==> src/rtl/rf_wb_scheduler.sv <==
// Writeback scheduler for the single register-file write port: round-robin grant,
// registered WE/A3/WD stage, per-register busy scoreboard and RAW hazard report.
module rf_wb_scheduler #(
  parameter int unsigned NREQ = 3,
  parameter int unsigned XLEN = 64
) (
  input  logic                 clk,
  input  logic                 rst,
  input  logic [NREQ-1:0]      req_valid,
  input  logic [5*NREQ-1:0]    req_rd,
  input  logic [XLEN*NREQ-1:0] req_data,
  output logic [NREQ-1:0]      req_ready,
  input  logic                 wb_stall,
  input  logic                 issue_valid,
  input  logic [4:0]           issue_rd,
  input  logic [4:0]           rs1,
  input  logic [4:0]           rs2,
  output logic                 hazard,
  output logic [31:0]          busy,
  output logic                 rf_we,
  output logic [4:0]           rf_a3,
  output logic [XLEN-1:0]      rf_wd
);

  localparam int unsigned IDXW = (NREQ > 1) ? $clog2(NREQ) : 1;
  localparam int unsigned SUMW = IDXW + 1;

  logic [IDXW-1:0] ptr_q, ptr_d;
  logic            rf_we_q, rf_we_d;
  logic [4:0]      rf_a3_q, rf_a3_d;
  logic [XLEN-1:0] rf_wd_q, rf_wd_d;
  logic [31:0]     busy_q, busy_d;

  logic [NREQ-1:0] grant_c;
  logic [IDXW-1:0] gnt_idx_c;
  logic            xfer_c;
  logic [SUMW-1:0] sum_c;
  logic [IDXW-1:0] idx_c;
  logic [4:0]      sel_rd_c;
  logic [XLEN-1:0] sel_data_c;

  // Round-robin search starting one past the last granted requester.
  always_comb begin
    grant_c   = '0;
    gnt_idx_c = '0;
    xfer_c    = 1'b0;
    sum_c     = '0;
    idx_c     = '0;
    for (int k = 0; k < NREQ; k++) begin
      sum_c = {1'b0, ptr_q} + SUMW'(k + 1);
      if (sum_c >= SUMW'(NREQ)) sum_c = sum_c - SUMW'(NREQ);
      idx_c = sum_c[IDXW-1:0];
      if (!wb_stall && !xfer_c && req_valid[idx_c]) begin
        grant_c[idx_c] = 1'b1;
        gnt_idx_c      = idx_c;
        xfer_c         = 1'b1;
      end
    end
  end

  always_comb begin
    sel_rd_c   = '0;
    sel_data_c = '0;
    for (int i = 0; i < NREQ; i++) begin
      if (grant_c[i]) begin
        sel_rd_c   = req_rd[5*i +: 5];
        sel_data_c = req_data[XLEN*i +: XLEN];
      end
    end
  end

  // Next-state for pointer, write-port stage and scoreboard; a same-edge set beats the clear.
  always_comb begin
    ptr_d   = xfer_c ? gnt_idx_c : ptr_q;
    rf_we_d = xfer_c && (sel_rd_c != 5'd0);
    rf_a3_d = xfer_c ? sel_rd_c : rf_a3_q;
    rf_wd_d = xfer_c ? sel_data_c : rf_wd_q;
    busy_d  = busy_q;
    if (rf_we_q) busy_d[rf_a3_q] = 1'b0;
    if (issue_valid && (issue_rd != 5'd0)) busy_d[issue_rd] = 1'b1;
    busy_d[0] = 1'b0;
  end

  always_ff @(posedge clk or posedge rst) begin
    if (rst) begin
      ptr_q   <= IDXW'(NREQ - 1);
      rf_we_q <= 1'b0;
      rf_a3_q <= '0;
      rf_wd_q <= '0;
      busy_q  <= '0;
    end else begin
      ptr_q   <= ptr_d;
      rf_we_q <= rf_we_d;
      rf_a3_q <= rf_a3_d;
      rf_wd_q <= rf_wd_d;
      busy_q  <= busy_d;
    end
  end

  assign req_ready = grant_c;
  assign hazard    = busy_q[rs1] | busy_q[rs2];
  assign busy      = busy_q;
  assign rf_we     = rf_we_q;
  assign rf_a3     = rf_a3_q;
  assign rf_wd     = rf_wd_q;

endmodule
==> config.mk <==
export PLATFORM = ihp-sg13g2
export DESIGN_NAME = rf_wb_scheduler
export DESIGN_NICKNAME = d
export VERILOG_FILES = /design/src/rtl/rf_wb_scheduler.sv
export SDC_FILE = /design/constraint.sdc
export NUM_CORES = 1
export LEC_CHECK = 0
export BUFFER_PORTS_ARGS = -buffer_cell sg13g2_buf_2
export CORE_ASPECT_RATIO = 1.25
export CORE_UTILIZATION = 47
export CTS_CLUSTER_SIZE = 4
export DETAILED_ROUTE_END_ITERATION = 10
export PLACE_DENSITY = 0.79
export SETUP_SLACK_MARGIN = 0.1
export SYNTH_ARGS = -nofsm -noshare
export SYNTH_HDL_FRONTEND = slang
export SYNTH_SLANG_ARGS = --single-unit
==> constraint.sdc <==
create_clock -name clk -period 3.2 [get_ports clk]
set_clock_uncertainty 0.15 [all_clocks]
set_input_delay 0.64 -clock clk [delete_from_list [all_inputs] [get_ports clk]]
set_output_delay 0.64 -clock clk [all_outputs]
set_load 0.01 [all_outputs]
# == Yosys cells after proc, flatten, opt, wreduce, memory -nomap -nowiden ==
# Cells that the tools add are included.
# classes
order_cmp,15
add_sub_neg,6
reduce_logical,17
n_mux,40
n_bitwise,6
# op_table
operator,n
$mux W64,3
$mux W32,2
$and A32 B32 Y32,1
$not A32 Y32,1
$or A32 B32 Y32,1
$lt A5 B6 Y1 const B,4
$mux W5,3
$mux W1,13
$logic_and A1 B1 Y1,12
$mux W2,6
$bmux W1 S5,2
$demux W1 S5,2
$ge A5 B1 Y1 const B,2
$reduce_bool A5 Y1,2
$ge A3 B2 Y1 const B,3
$lt A2 B3 Y1 const B,3
$mux W3,3
$add A2 B2 Y3 const B,2
$bmux W1 S2,3
$demux W1 S2,3
$ge A2 B1 Y1 const B,3
$or A3 B3 Y3,2
$sub A2 B2 Y2 const B,3
$add A2 B1 Y3 const B,1
2 further kinds,4
# word_totals
ff_bits,103
output_inout_bits,106
input_bits,229
elab_cells,89

# == Logic depth before layout (Yosys ltp) ==
# Gate-level depths: netlist of the first run.
# logic_depth
depth_word,20
ltp_mapped,8
ltp_nobuf,5

# == Least setup slack after synthesis of the first run ==
# Ideal clock, no wire load.
# synth_timing
path_kind,input-to-output
from,in rs1[1]
to,out hazard
cell_stages,7
arrival_time_ns,1.415
t_required_ns,2.410
n_path_buf,2
slack_ns,0.995
cell_sequence,buf_8 -> buf_4 -> mux2_1 -> o21ai_1 -> nor3_1 -> nor4_1 -> nand4_1
# synth_between
elab_chain_len,3
# synth_lines
item,line,rtl
from (decl),16,"input logic [4:0] rs1,"
$bmux W1 S5,101,assign hazard = busy_q[rs1] | busy_q[rs2];
$mux W1 (implied by the code),101,
$or A1 B1 Y1,101,
to (decl),18,"output logic hazard,"
# Every way passes these cells. The select of a mux whose other input is x is not followed.

# == Worst setup path in the final report of the first run ==
# Same ends and word-level chain as after synthesis.

==> results of run 1 <==
## final cells by class
cell class	instances	area (sq um)	area share, %
inverter	9	48.99	0.3533
clock inverter	9	48.99	0.3533
timing repair buffer	401	3514	25.34
clock buffer	17	749.3	5.404
sequential	103	5046	36.39
tie	1	7.258	0.05234
multi-input combinational	466	4453	32.11
## power breakdown
part / total, mW / switching, mW / internal [mW]
clock network: 1.13 / 0.370 / 0.757
registers: 2.43 / 0.218 / 2.22
logic: 0.992 / 0.505 / 0.487
## logic make-up after synthesis
logic type      Yosys count
simple gates            303
compound gates          149
flops                   103
buf+inv                  60
mux                      14
other cells               1
## layer usage
metal | global-route usage [%] | routed length [microns] | vias to the layer above
Metal5 | 0 | 13 | -
Metal4 | 0.02798 | 1066 | 2
Metal3 | 20.12 | 14260 | 210
Metal2 | 28.24 | 14710 | 2741
Metal1 | - | - | 3067
## state kept, by name, indices dropped and copies added, names as in the netlist
register / flops
busy: 31
ptr_q: 2
rf_a3: 5
rf_wd: 64
rf_we: 1
## placed cells by master (no fill, tap or decap), types with 7 or more instances in the layout
| master | count |
|---|---|
| nand2_1 | 150 |
| nor2b_1 | 15 |
| buf_2 | 333 |
| a221oi_1 | 7 |
| buf_16 | 16 |
| nand3_1 | 73 |
| o21ai_1 | 72 |
| mux4_1 | 8 |
| nand2b_1 | 20 |
| nor4_1 | 7 |
| nor2_1 | 9 |
| a22oi_1 | 67 |
| buf_1 | 68 |
| inv_1 | 18 |
| dfrbpq_1 | 103 |
## critical path, delay by kind of cell
kind                   cells  cell delay (ps)
AND/OR/NAND/NOR            3              410
buffers and inverters      3              390
multiplexers               1              200
AO/OA/AOI/OAI              1              130
## through the flow
| step | utilization, % | worst slack [ps] | area [sq um] |
|---|---|---|---|
| final | 66.90 | 624.7 | 13870 |
| after global routing | 66.90 | 541.4 | 13870 |
| after CTS | 66.90 | 624.3 | 13870 |
| after detailed placement | 63.05 | 631.6 | 13070 |
| after global placement | 63.05 | 635.9 | 13070 |
| after floorplan | - | 430.4 | 10060 |
## worst max-delay path by stage
stage	start	end	slack, ps	cells past startpoint
finish	rs1[1]	hazard	620	8
global route	rs1[1]	hazard	540	8
CTS	rs1[1]	hazard	620	8
detailed placement	rs1[1]	hazard	630	8
global placement	rs1[1]	hazard	640	8
floorplan	rst	busy[10]	430	1
==> results_dict.tcl, run 1 <==
set metrics [dict create \
    area_growth_pct 37.91 \
    p_leak_nw 519.7 \
    synth_top_area_share_pct 50.19 \
    totalWireLength_microns 30050 \
    first_pass_iters 4 \
    r2r_cells 9 \
    fillerInstances 1094 \
    tightest_slew_ps 469.7 \
    routabilityCongestion 0.6524 \
    antenna_cells 0 \
    grt_max_degree 17 \
    cp_max_fo 8 \
    post-route-min-period_ps 2575 \
    core_sq_um 20730 \
    max-vdd-ir-drop_mv 8.214 \
    fin_nets 1228 \
    relSlewSlack_pct 81.27 \
    worstHoldPathCells 2 \
    rows 42 \
    cts_buffers 17 \
    cts_resized 0 \
    hold_path_end "rf_wd[52]" \
    fin_hold_ws_ps 148.5 \
    crit_type "input port to output port" \
    avgSynthCellArea_sq_um 15.96 \
    die_h_microns 198.5 \
    min_path_type "flop to flop" \
    power_mw 4.552 \
    rsz0062_at_grt "no" \
    cellPowerDensity_nw_per_um2 328.2 \
    synthSimpleGateAreaFrac_pct 25.11 \
    viasPerCell 5.984 \
    end_kind "output port" \
    cts_num_sinks 103 \
    cp.arrival_ps 1790 \
    synth_area_leaders "dfrbpq_1 (50%), nand2_1 (11%), a22oi_1 (7.2%)" \
    wire_per_inst_microns 29.87 \
    worstHoldStart "rf_wd[52]" \
    drv_slew 0 \
    crit_chain "buf_2, buf_1, mux2_1, a221oi_1, nor4_1, nor4_1, nand4_1, buf_2" \
    cp-start-kind "input port" \
    die_w_microns 165.8 \
    violations "max-fanout violations" \
    synth_cell_type_count 27 \
    grt_usage_pct 11.86 \
    finalHoldViolCount 0 \
    synthCells 630 \
    h-tree-depth 4 \
    clk_pin_slew_worst_paths_ps 30 \
    synth-xor-area-share_pct 0 \
    io_buffers 333 \
    ys_ff_latch 103 \
    die_area_sq_um 32920 \
    cts_tree "built" \
    postCtsSetupBuffers 0 \
    setup_violations 0 \
    slowest_stage "mux2_1" \
    dp.cells 980 \
    yosys.area.top_type "dfrbpq_1" \
    outcome "complete, but fails checks" \
    synth_comb_area_leader "simple AND/OR/NAND/NOR gates" \
    ctsHoldBuffers 0 \
    synth_compound_area_share_pct 15.05 \
    fin_tns_setup_ps 0 \
    synth_seq_area_share_pct 50.19 \
    hpwl_microns 25450 \
    cap_violations 0 \
    grt_pass1_vias 6118 \
    grt_first_pass_wirelength_microns 43240 \
    overflow 0 \
    ys.flop_type "dfrbpq_1" \
    reg2reg_to "rf_wd[39]" \
    synthMuxAreaShare_pct 4.115 \
    synth_area_sq_um 10060 \
    drc 0 \
    worstPathRequired_ps 2410 \
    io_pins 335 \
    clock_latency_ps 300 \
    ys_warn_count 1 \
    clockBufferDepth 2 \
    tap_cells 0 \
    stdcell_count 1006 \
    vias 6020 \
    syn-num-nets 859 \
    post-synth-top-count-cell "nand2_1" \
    ys_top_cells_by_count "nand2_1 (150), dfrbpq_1 (103), nand3_1 (73)" \
    start_util_pct 48.51 \
    cpPeakStageDelay_ps 200 \
    cts-root-buf "buf_8" \
    fmax_mhz 388.3 \
    fin_crit_sh_pct 80.48 \
    r2r_slack_ps 1360 \
    antenna_found_initial 0 \
    postRouteAntennaNets 0 \
    drive_gt1_share_pct 35.09 \
    drtIter0Drc 344 \
    timing.rr.start "ptr_q[1]" \
    drv_fanout 1 \
]
Note: power is estimated with default switching activity, not from simulation.
==> inputs of run 2 (changes only) <==
--- a/config.mk
+++ b/config.mk
@@ -5,12 +5,13 @@
 export SDC_FILE = /design/constraint.sdc
 export NUM_CORES = 1
 export LEC_CHECK = 0
+export ABC_AREA = 1
 export BUFFER_PORTS_ARGS = -buffer_cell sg13g2_buf_2
 export CORE_ASPECT_RATIO = 1.25
-export CORE_UTILIZATION = 47
+export CORE_UTILIZATION = 44
 export CTS_CLUSTER_SIZE = 4
 export DETAILED_ROUTE_END_ITERATION = 10
-export PLACE_DENSITY = 0.79
+export PLACE_DENSITY = 0.76
 export SETUP_SLACK_MARGIN = 0.1
 export SYNTH_ARGS = -nofsm -noshare
 export SYNTH_HDL_FRONTEND = slang
==> constraint.sdc (replaced) <==
create_clock -name clk -period 2.1 [get_ports clk]
set_clock_uncertainty 0.15 [all_clocks]
set_input_delay 0.42 -clock clk [delete_from_list [all_inputs] [get_ports clk]]
set_output_delay 0.42 -clock clk [all_outputs]
set_load 0.01 [all_outputs]
==> results_dict.tcl, run 2 <==
set metrics [dict create \
    synthMuxAreaShare_pct 0 \
    ys_ff_latch 103 \
    cts_buffers 17 \
    largest_reg_flops 64 \
    cts-root-buf "buf_8" \
    outcome "complete, but fails checks" \
    finalInstanceArea_sq_um 14650 \
    routabilityCongestion 0.6472 \
    clk_pin_slew_worst_paths_ps 30 \
    io_pins 335 \
    end_kind "output port" \
    r2r_cells 12 \
    r2r_slack_ps 420 \
    post-route-min-period_ps 1932 \
    cp-start-kind "input port" \
    metal3_length_microns 16640 \
    die_w_microns 175.7 \
    rows 46 \
    tap_cells 0 \
    fin_nets 1383 \
    hpwl_microns 28490 \
    cp_max_fo 8 \
    synth_area_leaders "dfrbpq_1 (46%), nand2_1 (20%), o21ai_1 (7.8%)" \
    drc 0 \
    synth_compound_area_share_pct 11.91 \
    post-synth-top-count-cell "nand2_1" \
    stdcell_count 1161 \
    drv_slew 0 \
    vias 6916 \
    io_buffers 333 \
    fmax_mhz 517.6 \
    grt_usage_pct 11.83 \
    metal4_length_microns 1023 \
    drt-metal2-wl_microns 16000 \
    first_pass_iters 4 \
    synth_seq_area_share_pct 46.37 \
    max-vdd-ir-drop_mv 10.28 \
    fin_hold_ws_ps 165.3 \
    overflow 0 \
    antenna_found_initial 0 \
    totalWireLength_microns 33680 \
    synthCells 767 \
    clockBufferDepth 2 \
    synth_area_sq_um 10880 \
    rsz0062_at_grt "no" \
    p_leak_nw 703.1 \
    cpPeakStageDelay_ps 150 \
    switching_share_pct 31.62 \
    postRouteAntennaNets 0 \
    pwr-share-clk_pct 17.7 \
    p_sw_mw 3.090 \
    drive_gt1_share_pct 33.51 \
    setup_violations 0 \
    cap_violations 0 \
    layout_commonest_cell "buf_2" \
    power_mw 9.770 \
    cp.depth 10 \
    crit_type "input port to output port" \
    cp.arrival_ps 1360 \
    synth_cell_type_count 25 \
    syn-num-nets 996 \
    drtIter0Drc 330 \
    slowest_stage "buf_1" \
    p_int_mw 6.680 \
    grt_pass1_vias 6949 \
    start_util_pct 44.65 \
    min_path_type "flop to flop" \
    die_area_sq_um 37030 \
    finalHoldViolCount 0 \
    avgSynthCellArea_sq_um 14.19 \
    core_sq_um 24370 \
    ys_top_cells_by_count "nand2_1 (297), dfrbpq_1 (103), o21ai_1 (93)" \
    share_comb_of_total_power_pct 36.1 \
    violations "max-fanout violations" \
    cp_top_family "compound AO/OA/AOI/OAI gates" \
    cts_tree "built" \
    clock_latency_ps 290 \
    area_growth_pct 34.60 \
    cts_num_sinks 103 \
    crit_chain "buf_2, buf_1, a21oi_1, o21ai_1, nand3_1, a21o_1, nand2_1, a21oi_1, o21ai_1, buf_2" \
    ys.flop_type "dfrbpq_1" \
    tightest_slew_ps 451.8 \
    wire_per_inst_microns 29.01 \
    viasPerCell 5.957 \
    fillerInstances 1356 \
    worstPathRequired_ps 1530 \
    fin_crit_sh_pct 92.00 \
    grt_first_pass_wirelength_microns 48910 \
    grt_max_degree 17 \
    synth-xor-area-share_pct 0 \
    drv_fanout 1 \
    die_h_microns 210.8 \
    seqPwrFrac_pct 46.1 \
    yosys.area.top_type "dfrbpq_1" \
    relSlewSlack_pct 81.98 \
    fin_tns_setup_ps 0 \
    synthSimpleGateAreaFrac_pct 32.72 \
    final_cell_mix "buf_2 (349), nand2_1 (297), dfrbpq_1 (101), o21ai_1 (93), nand4_1 (67)" \
    placed_area_sq_um 13800 \
    ys_warn_count 1 \
    synth_top_area_share_pct 46.37 \
    crit_buf_inv 3 \
    antenna_cells 0 \
    h-tree-depth 4 \
    cellPowerDensity_nw_per_um2 667.1 \
    synth_comb_area_leader "simple AND/OR/NAND/NOR gates" \
    dp.cells 1129 \
    worstHoldPathCells 2 \
]
-- run 2: changes by cell type after synthesis, moves of 9 or more --
| cell | change |
|---|---|
| nand2_1 | +147 |
| a22oi_1 | -66 |
| nand4_1 | +62 |
| a21oi_1 | +32 |
| inv_1 | +31 |
| nand3_1 | -31 |
| o21ai_1 | +21 |
| nand2b_1 | -19 |
| buf_8 | +14 |
| nor2b_1 | -14 |
| buf_1 | -9 |
-- run 2: what timing repair did --
item | 4_1_cts | 5_1_grt
endpoints found under the setup margin | 0 | 3
resized for setup | 0 | 2
setup buffers | 0 | 6
hold buffers | 0 | 0
endpoints found under the hold margin | 0 | 0
-- run 2: metrics by stage --
stage               worst slack [ps]  utilization (%)
finish                         168.0            60.10
global route                   97.26            60.10
CTS                            130.2            59.90
detailed placement             197.7            56.63
global placement               229.8            56.63
floorplan                      336.2                -
-- run 2: metal layers --
metal	track usage (%)	up-vias	share of wire, %
Metal1	-	3440	-
Metal4	0.1576	2	3.0
Metal3	20.51	185	49
Metal2	27.29	3289	48
Metal5	0	-	0.048
-- run 2: power by group through the flow --
stage / logic [mW] / registers [mW] / clock network [mW]
after floorplan: 2.07 / 4.57 / 0
after global placement: 3.45 / 4.51 / 0
after detailed placement: 3.50 / 4.52 / 0
after CTS: 3.50 / 4.51 / 1.75
after global routing: 3.87 / 4.59 / 1.81
final: 3.53 / 4.51 / 1.73
-- run 2: worst min-delay path: cells and delay by family (launching register included) --
| kind | cells | cell delay [ps] |
|---|---|---|
| compound gates | 2 | 90 |
| flops | 1 | 190 |
-- run 2: layout make-up --
class / count / area, sq um / area share [%]
Clock inverter: 9 / 48.99 / 0.3345
Clock buffer: 17 / 749.3 / 5.116
Inverter: 40 / 219.5 / 1.499
Sequential cell: 103 / 5049 / 34.48
Tie cell: 1 / 7.258 / 0.04955
Timing Repair Buffer: 416 / 3716 / 25.37
Multi-Input combinational cell: 575 / 4855 / 33.15
-- run 2: final timing paths --
path,end,start
max,hazard,rs2[2]
min,busy[28],busy[28]
max reg2reg,rf_wd[33],ptr_q[1]
min reg2reg,busy[28],busy[28]
max in group asynchronous,rf_wd[12],rst
min in group asynchronous,busy[27],rst
-- run 2: logic make-up (layout without fill, tap and decap cells) --
group                  count (synthesis)  count (layout)
other                                  1               1
AND/OR/NAND/NOR                      437             437
buffers and inverters                 88             482
AO/OA/AOI/OAI                        138             138
flip-flops                           103             103
==> inputs of run 3 (changes only) <==
--- a/config.mk
+++ b/config.mk
@@ -5,13 +5,12 @@
 export SDC_FILE = /design/constraint.sdc
 export NUM_CORES = 1
 export LEC_CHECK = 0
-export ABC_AREA = 1
 export BUFFER_PORTS_ARGS = -buffer_cell sg13g2_buf_2
 export CORE_ASPECT_RATIO = 1.25
-export CORE_UTILIZATION = 44
+export CORE_UTILIZATION = 42
 export CTS_CLUSTER_SIZE = 4
 export DETAILED_ROUTE_END_ITERATION = 10
-export PLACE_DENSITY = 0.76
+export PLACE_DENSITY = 0.75
 export SETUP_SLACK_MARGIN = 0.1
 export SYNTH_ARGS = -nofsm -noshare
 export SYNTH_HDL_FRONTEND = slang
==> results_dict.tcl, run 3 (same netlist as run 1, synthesis figures left out) <==
set metrics [dict create \
    outcome "complete, but fails checks" \
    violations "max-fanout violations" \
    setup_violations 0 \
    cts_buffers 17 \
    totalWireLength_microns 29940 \
    relSlewSlack_pct 81.56 \
    grt.metal4_usage_pct 0.1412 \
    viasPerCell 5.959 \
    cp_max_fo 8 \
    crit_chain "buf_4, buf_8, nand2b_1, and4_1, nor3_1, nor4_2, nand4_1, buf_2" \
    cp.arrival_ps 1340 \
    grt_use_metal2_pct 25.71 \
    antenna_found_initial 0 \
    fmax_mhz 524.1 \
    wire_per_inst_microns 29.35 \
    routabilityCongestion 0.6548 \
    drv_fanout 1 \
    largest_reg_flops 64 \
    grt_pass1_vias 6050 \
    rows 45 \
    start_util_pct 42.91 \
    fillerInstances 1332 \
    crit_buf_inv 3 \
    die_area_sq_um 36070 \
    cts-root-buf "buf_8" \
    cap_violations 0 \
    fin_nets 1242 \
    drv_slew 0 \
    cts_num_sinks 103 \
    tightest_slew_ps 462.3 \
    cts_tree "built" \
    p_leak_nw 671.4 \
    worstPathRequired_ps 1530 \
    first_pass_iters 4 \
    grt_max_degree 17 \
    min_path_type "flop to flop" \
    io_pins 335 \
    vias 6078 \
    drc 0 \
    postRouteAntennaNets 0 \
    core_sq_um 23430 \
    slowest_stage "and4_1" \
    h-tree-depth 4 \
    rsz0062_at_grt "no" \
    io_buffers 333 \
    hpwl_microns 25190 \
    end_kind "output port" \
    final_cell_mix "buf_2 (337), nand2_1 (150), dfrbpq_1 (103), buf_1 (74), nand3_1 (73)" \
    postLayoutCoreUtil_pct 59.94 \
    postCtsSetupBuffers 0 \
    tap_cells 0 \
    grt_usage_pct 10.79 \
    cp_top_family "simple AND/OR/NAND/NOR gates" \
    crit_type "input port to output port" \
    die_w_microns 173.4 \
    antenna_cells 0 \
    clk_pin_slew_worst_paths_ps 30 \
    layout_commonest_cell "buf_2" \
    grt.busiest_layer "Metal2" \
    drive_gt1_share_pct 35.59 \
    clockBufferDepth 2 \
    drtIter0Drc 340 \
    overflow 0 \
    cp-start-kind "input port" \
    clock_latency_ps 300 \
    fin_tns_setup_ps 0 \
    max-vdd-ir-drop_mv 8.158 \
    die_h_microns 208.0 \
    post-route-min-period_ps 1908 \
    ctsHoldBuffers 0 \
    finalHoldViolCount 0 \
    metal3_usage_pct 18.22 \
    fin_crit_sh_pct 90.87 \
    area_growth_pct 39.68 \
    cellPowerDensity_nw_per_um2 495.1 \
    grt_first_pass_wirelength_microns 43260 \
    regArea_sq_um 5046 \
    cpPeakStageDelay_ps 170 \
    multi_input_area_sq_um 4463 \
]
-- run 3: changes by cell type in the layout (fill, tap and decap cells not counted), moves of 8 or more --
cell      delta
nand2_1    -147
a22oi_1     +66
nand4_1     -62
a21oi_1     -32
inv_1       -31
nand3_1     +31
o21ai_1     -21
nand2b_1    +19
nor2b_1     +14
buf_1       +12
buf_2       -12
mux4_1       +8
-- run 3: per-layer routing --
layer | wire [microns] | up-vias
Metal1 | - | 3106
Metal2 | 14380 | 2792
Metal3 | 14280 | 178
Metal4 | 1246 | 2
Metal5 | 23 | -
-- run 3: area by class of cell --
| cell class | count | share of cell area [%] |
|---|---|---|
| tie | 1 | 0.05167 |
| clock inverter | 9 | 0.3488 |
| timing repair buffer | 415 | 26.20 |
| multi-input combinational | 466 | 31.78 |
| sequential | 103 | 35.93 |
| clock buffer | 17 | 5.335 |
| inverter | 9 | 0.3617 |
-- run 3: worst reg2reg max path: stages (launching register included) --
cell and delay [ps]:
dfrbpq_1 230, nor2b_2 50, o21ai_1 140, and2_1 280, buf_2 200, buf_1 180, a22oi_1 120, nand3_1 60
-- run 3: final timing paths --
| check | startpoint | endpoint | slack, ps | cells past startpoint |
|---|---|---|---|---|
| min in group asynchronous | rst | busy[8] | 250 | 2 |
| worst min-delay path | rf_a3[2] | rf_a3[2] | 150 | 2 |
| max in group asynchronous | rst | rf_wd[21] | 1020 | 4 |
| worst max-delay path | rs1[1] | hazard | 190 | 8 |
| worst min register to register | rf_a3[2] | rf_a3[2] | 150 | 2 |
| worst max register to register | ptr_q[0] | rf_wd[38] | 550 | 7 |
-- run 3: repair_timing --
item | 4_1_cts | 5_1_grt
pin swaps | 1 | 0
cloned | 0 | 0
setup endpoints to repair | 1 | 1
gates resized for setup | 1 | 2
-- run 3: where the power goes --
group / internal [mW] / switching (mW)
Clock: 1.15 / 0.562
Combinational: 0.756 / 0.777
Sequential: 3.38 / 0.331
-- run 3: metrics by stage --
step / cell area [sq um] / worst slack [ps] / std cells / hold slack (ps) / total power, mW
3_5_place_dp: 13220 / 72.69 / 994 / 143.8 / 5.244
3_3_place_gp: 13220 / 77.01 / 994 / 127.4 / 5.217
5_1_grt: 14050 / 131.7 / 1020 / 138.9 / 7.247
4_1_cts: 14030 / 109.6 / 1020 / 143.5 / 6.979
6_report: 14050 / 191.8 / 1020 / 148.0 / 6.954
2_1_floorplan: 10060 / 335.4 / 630 / 155.0 / 4.383
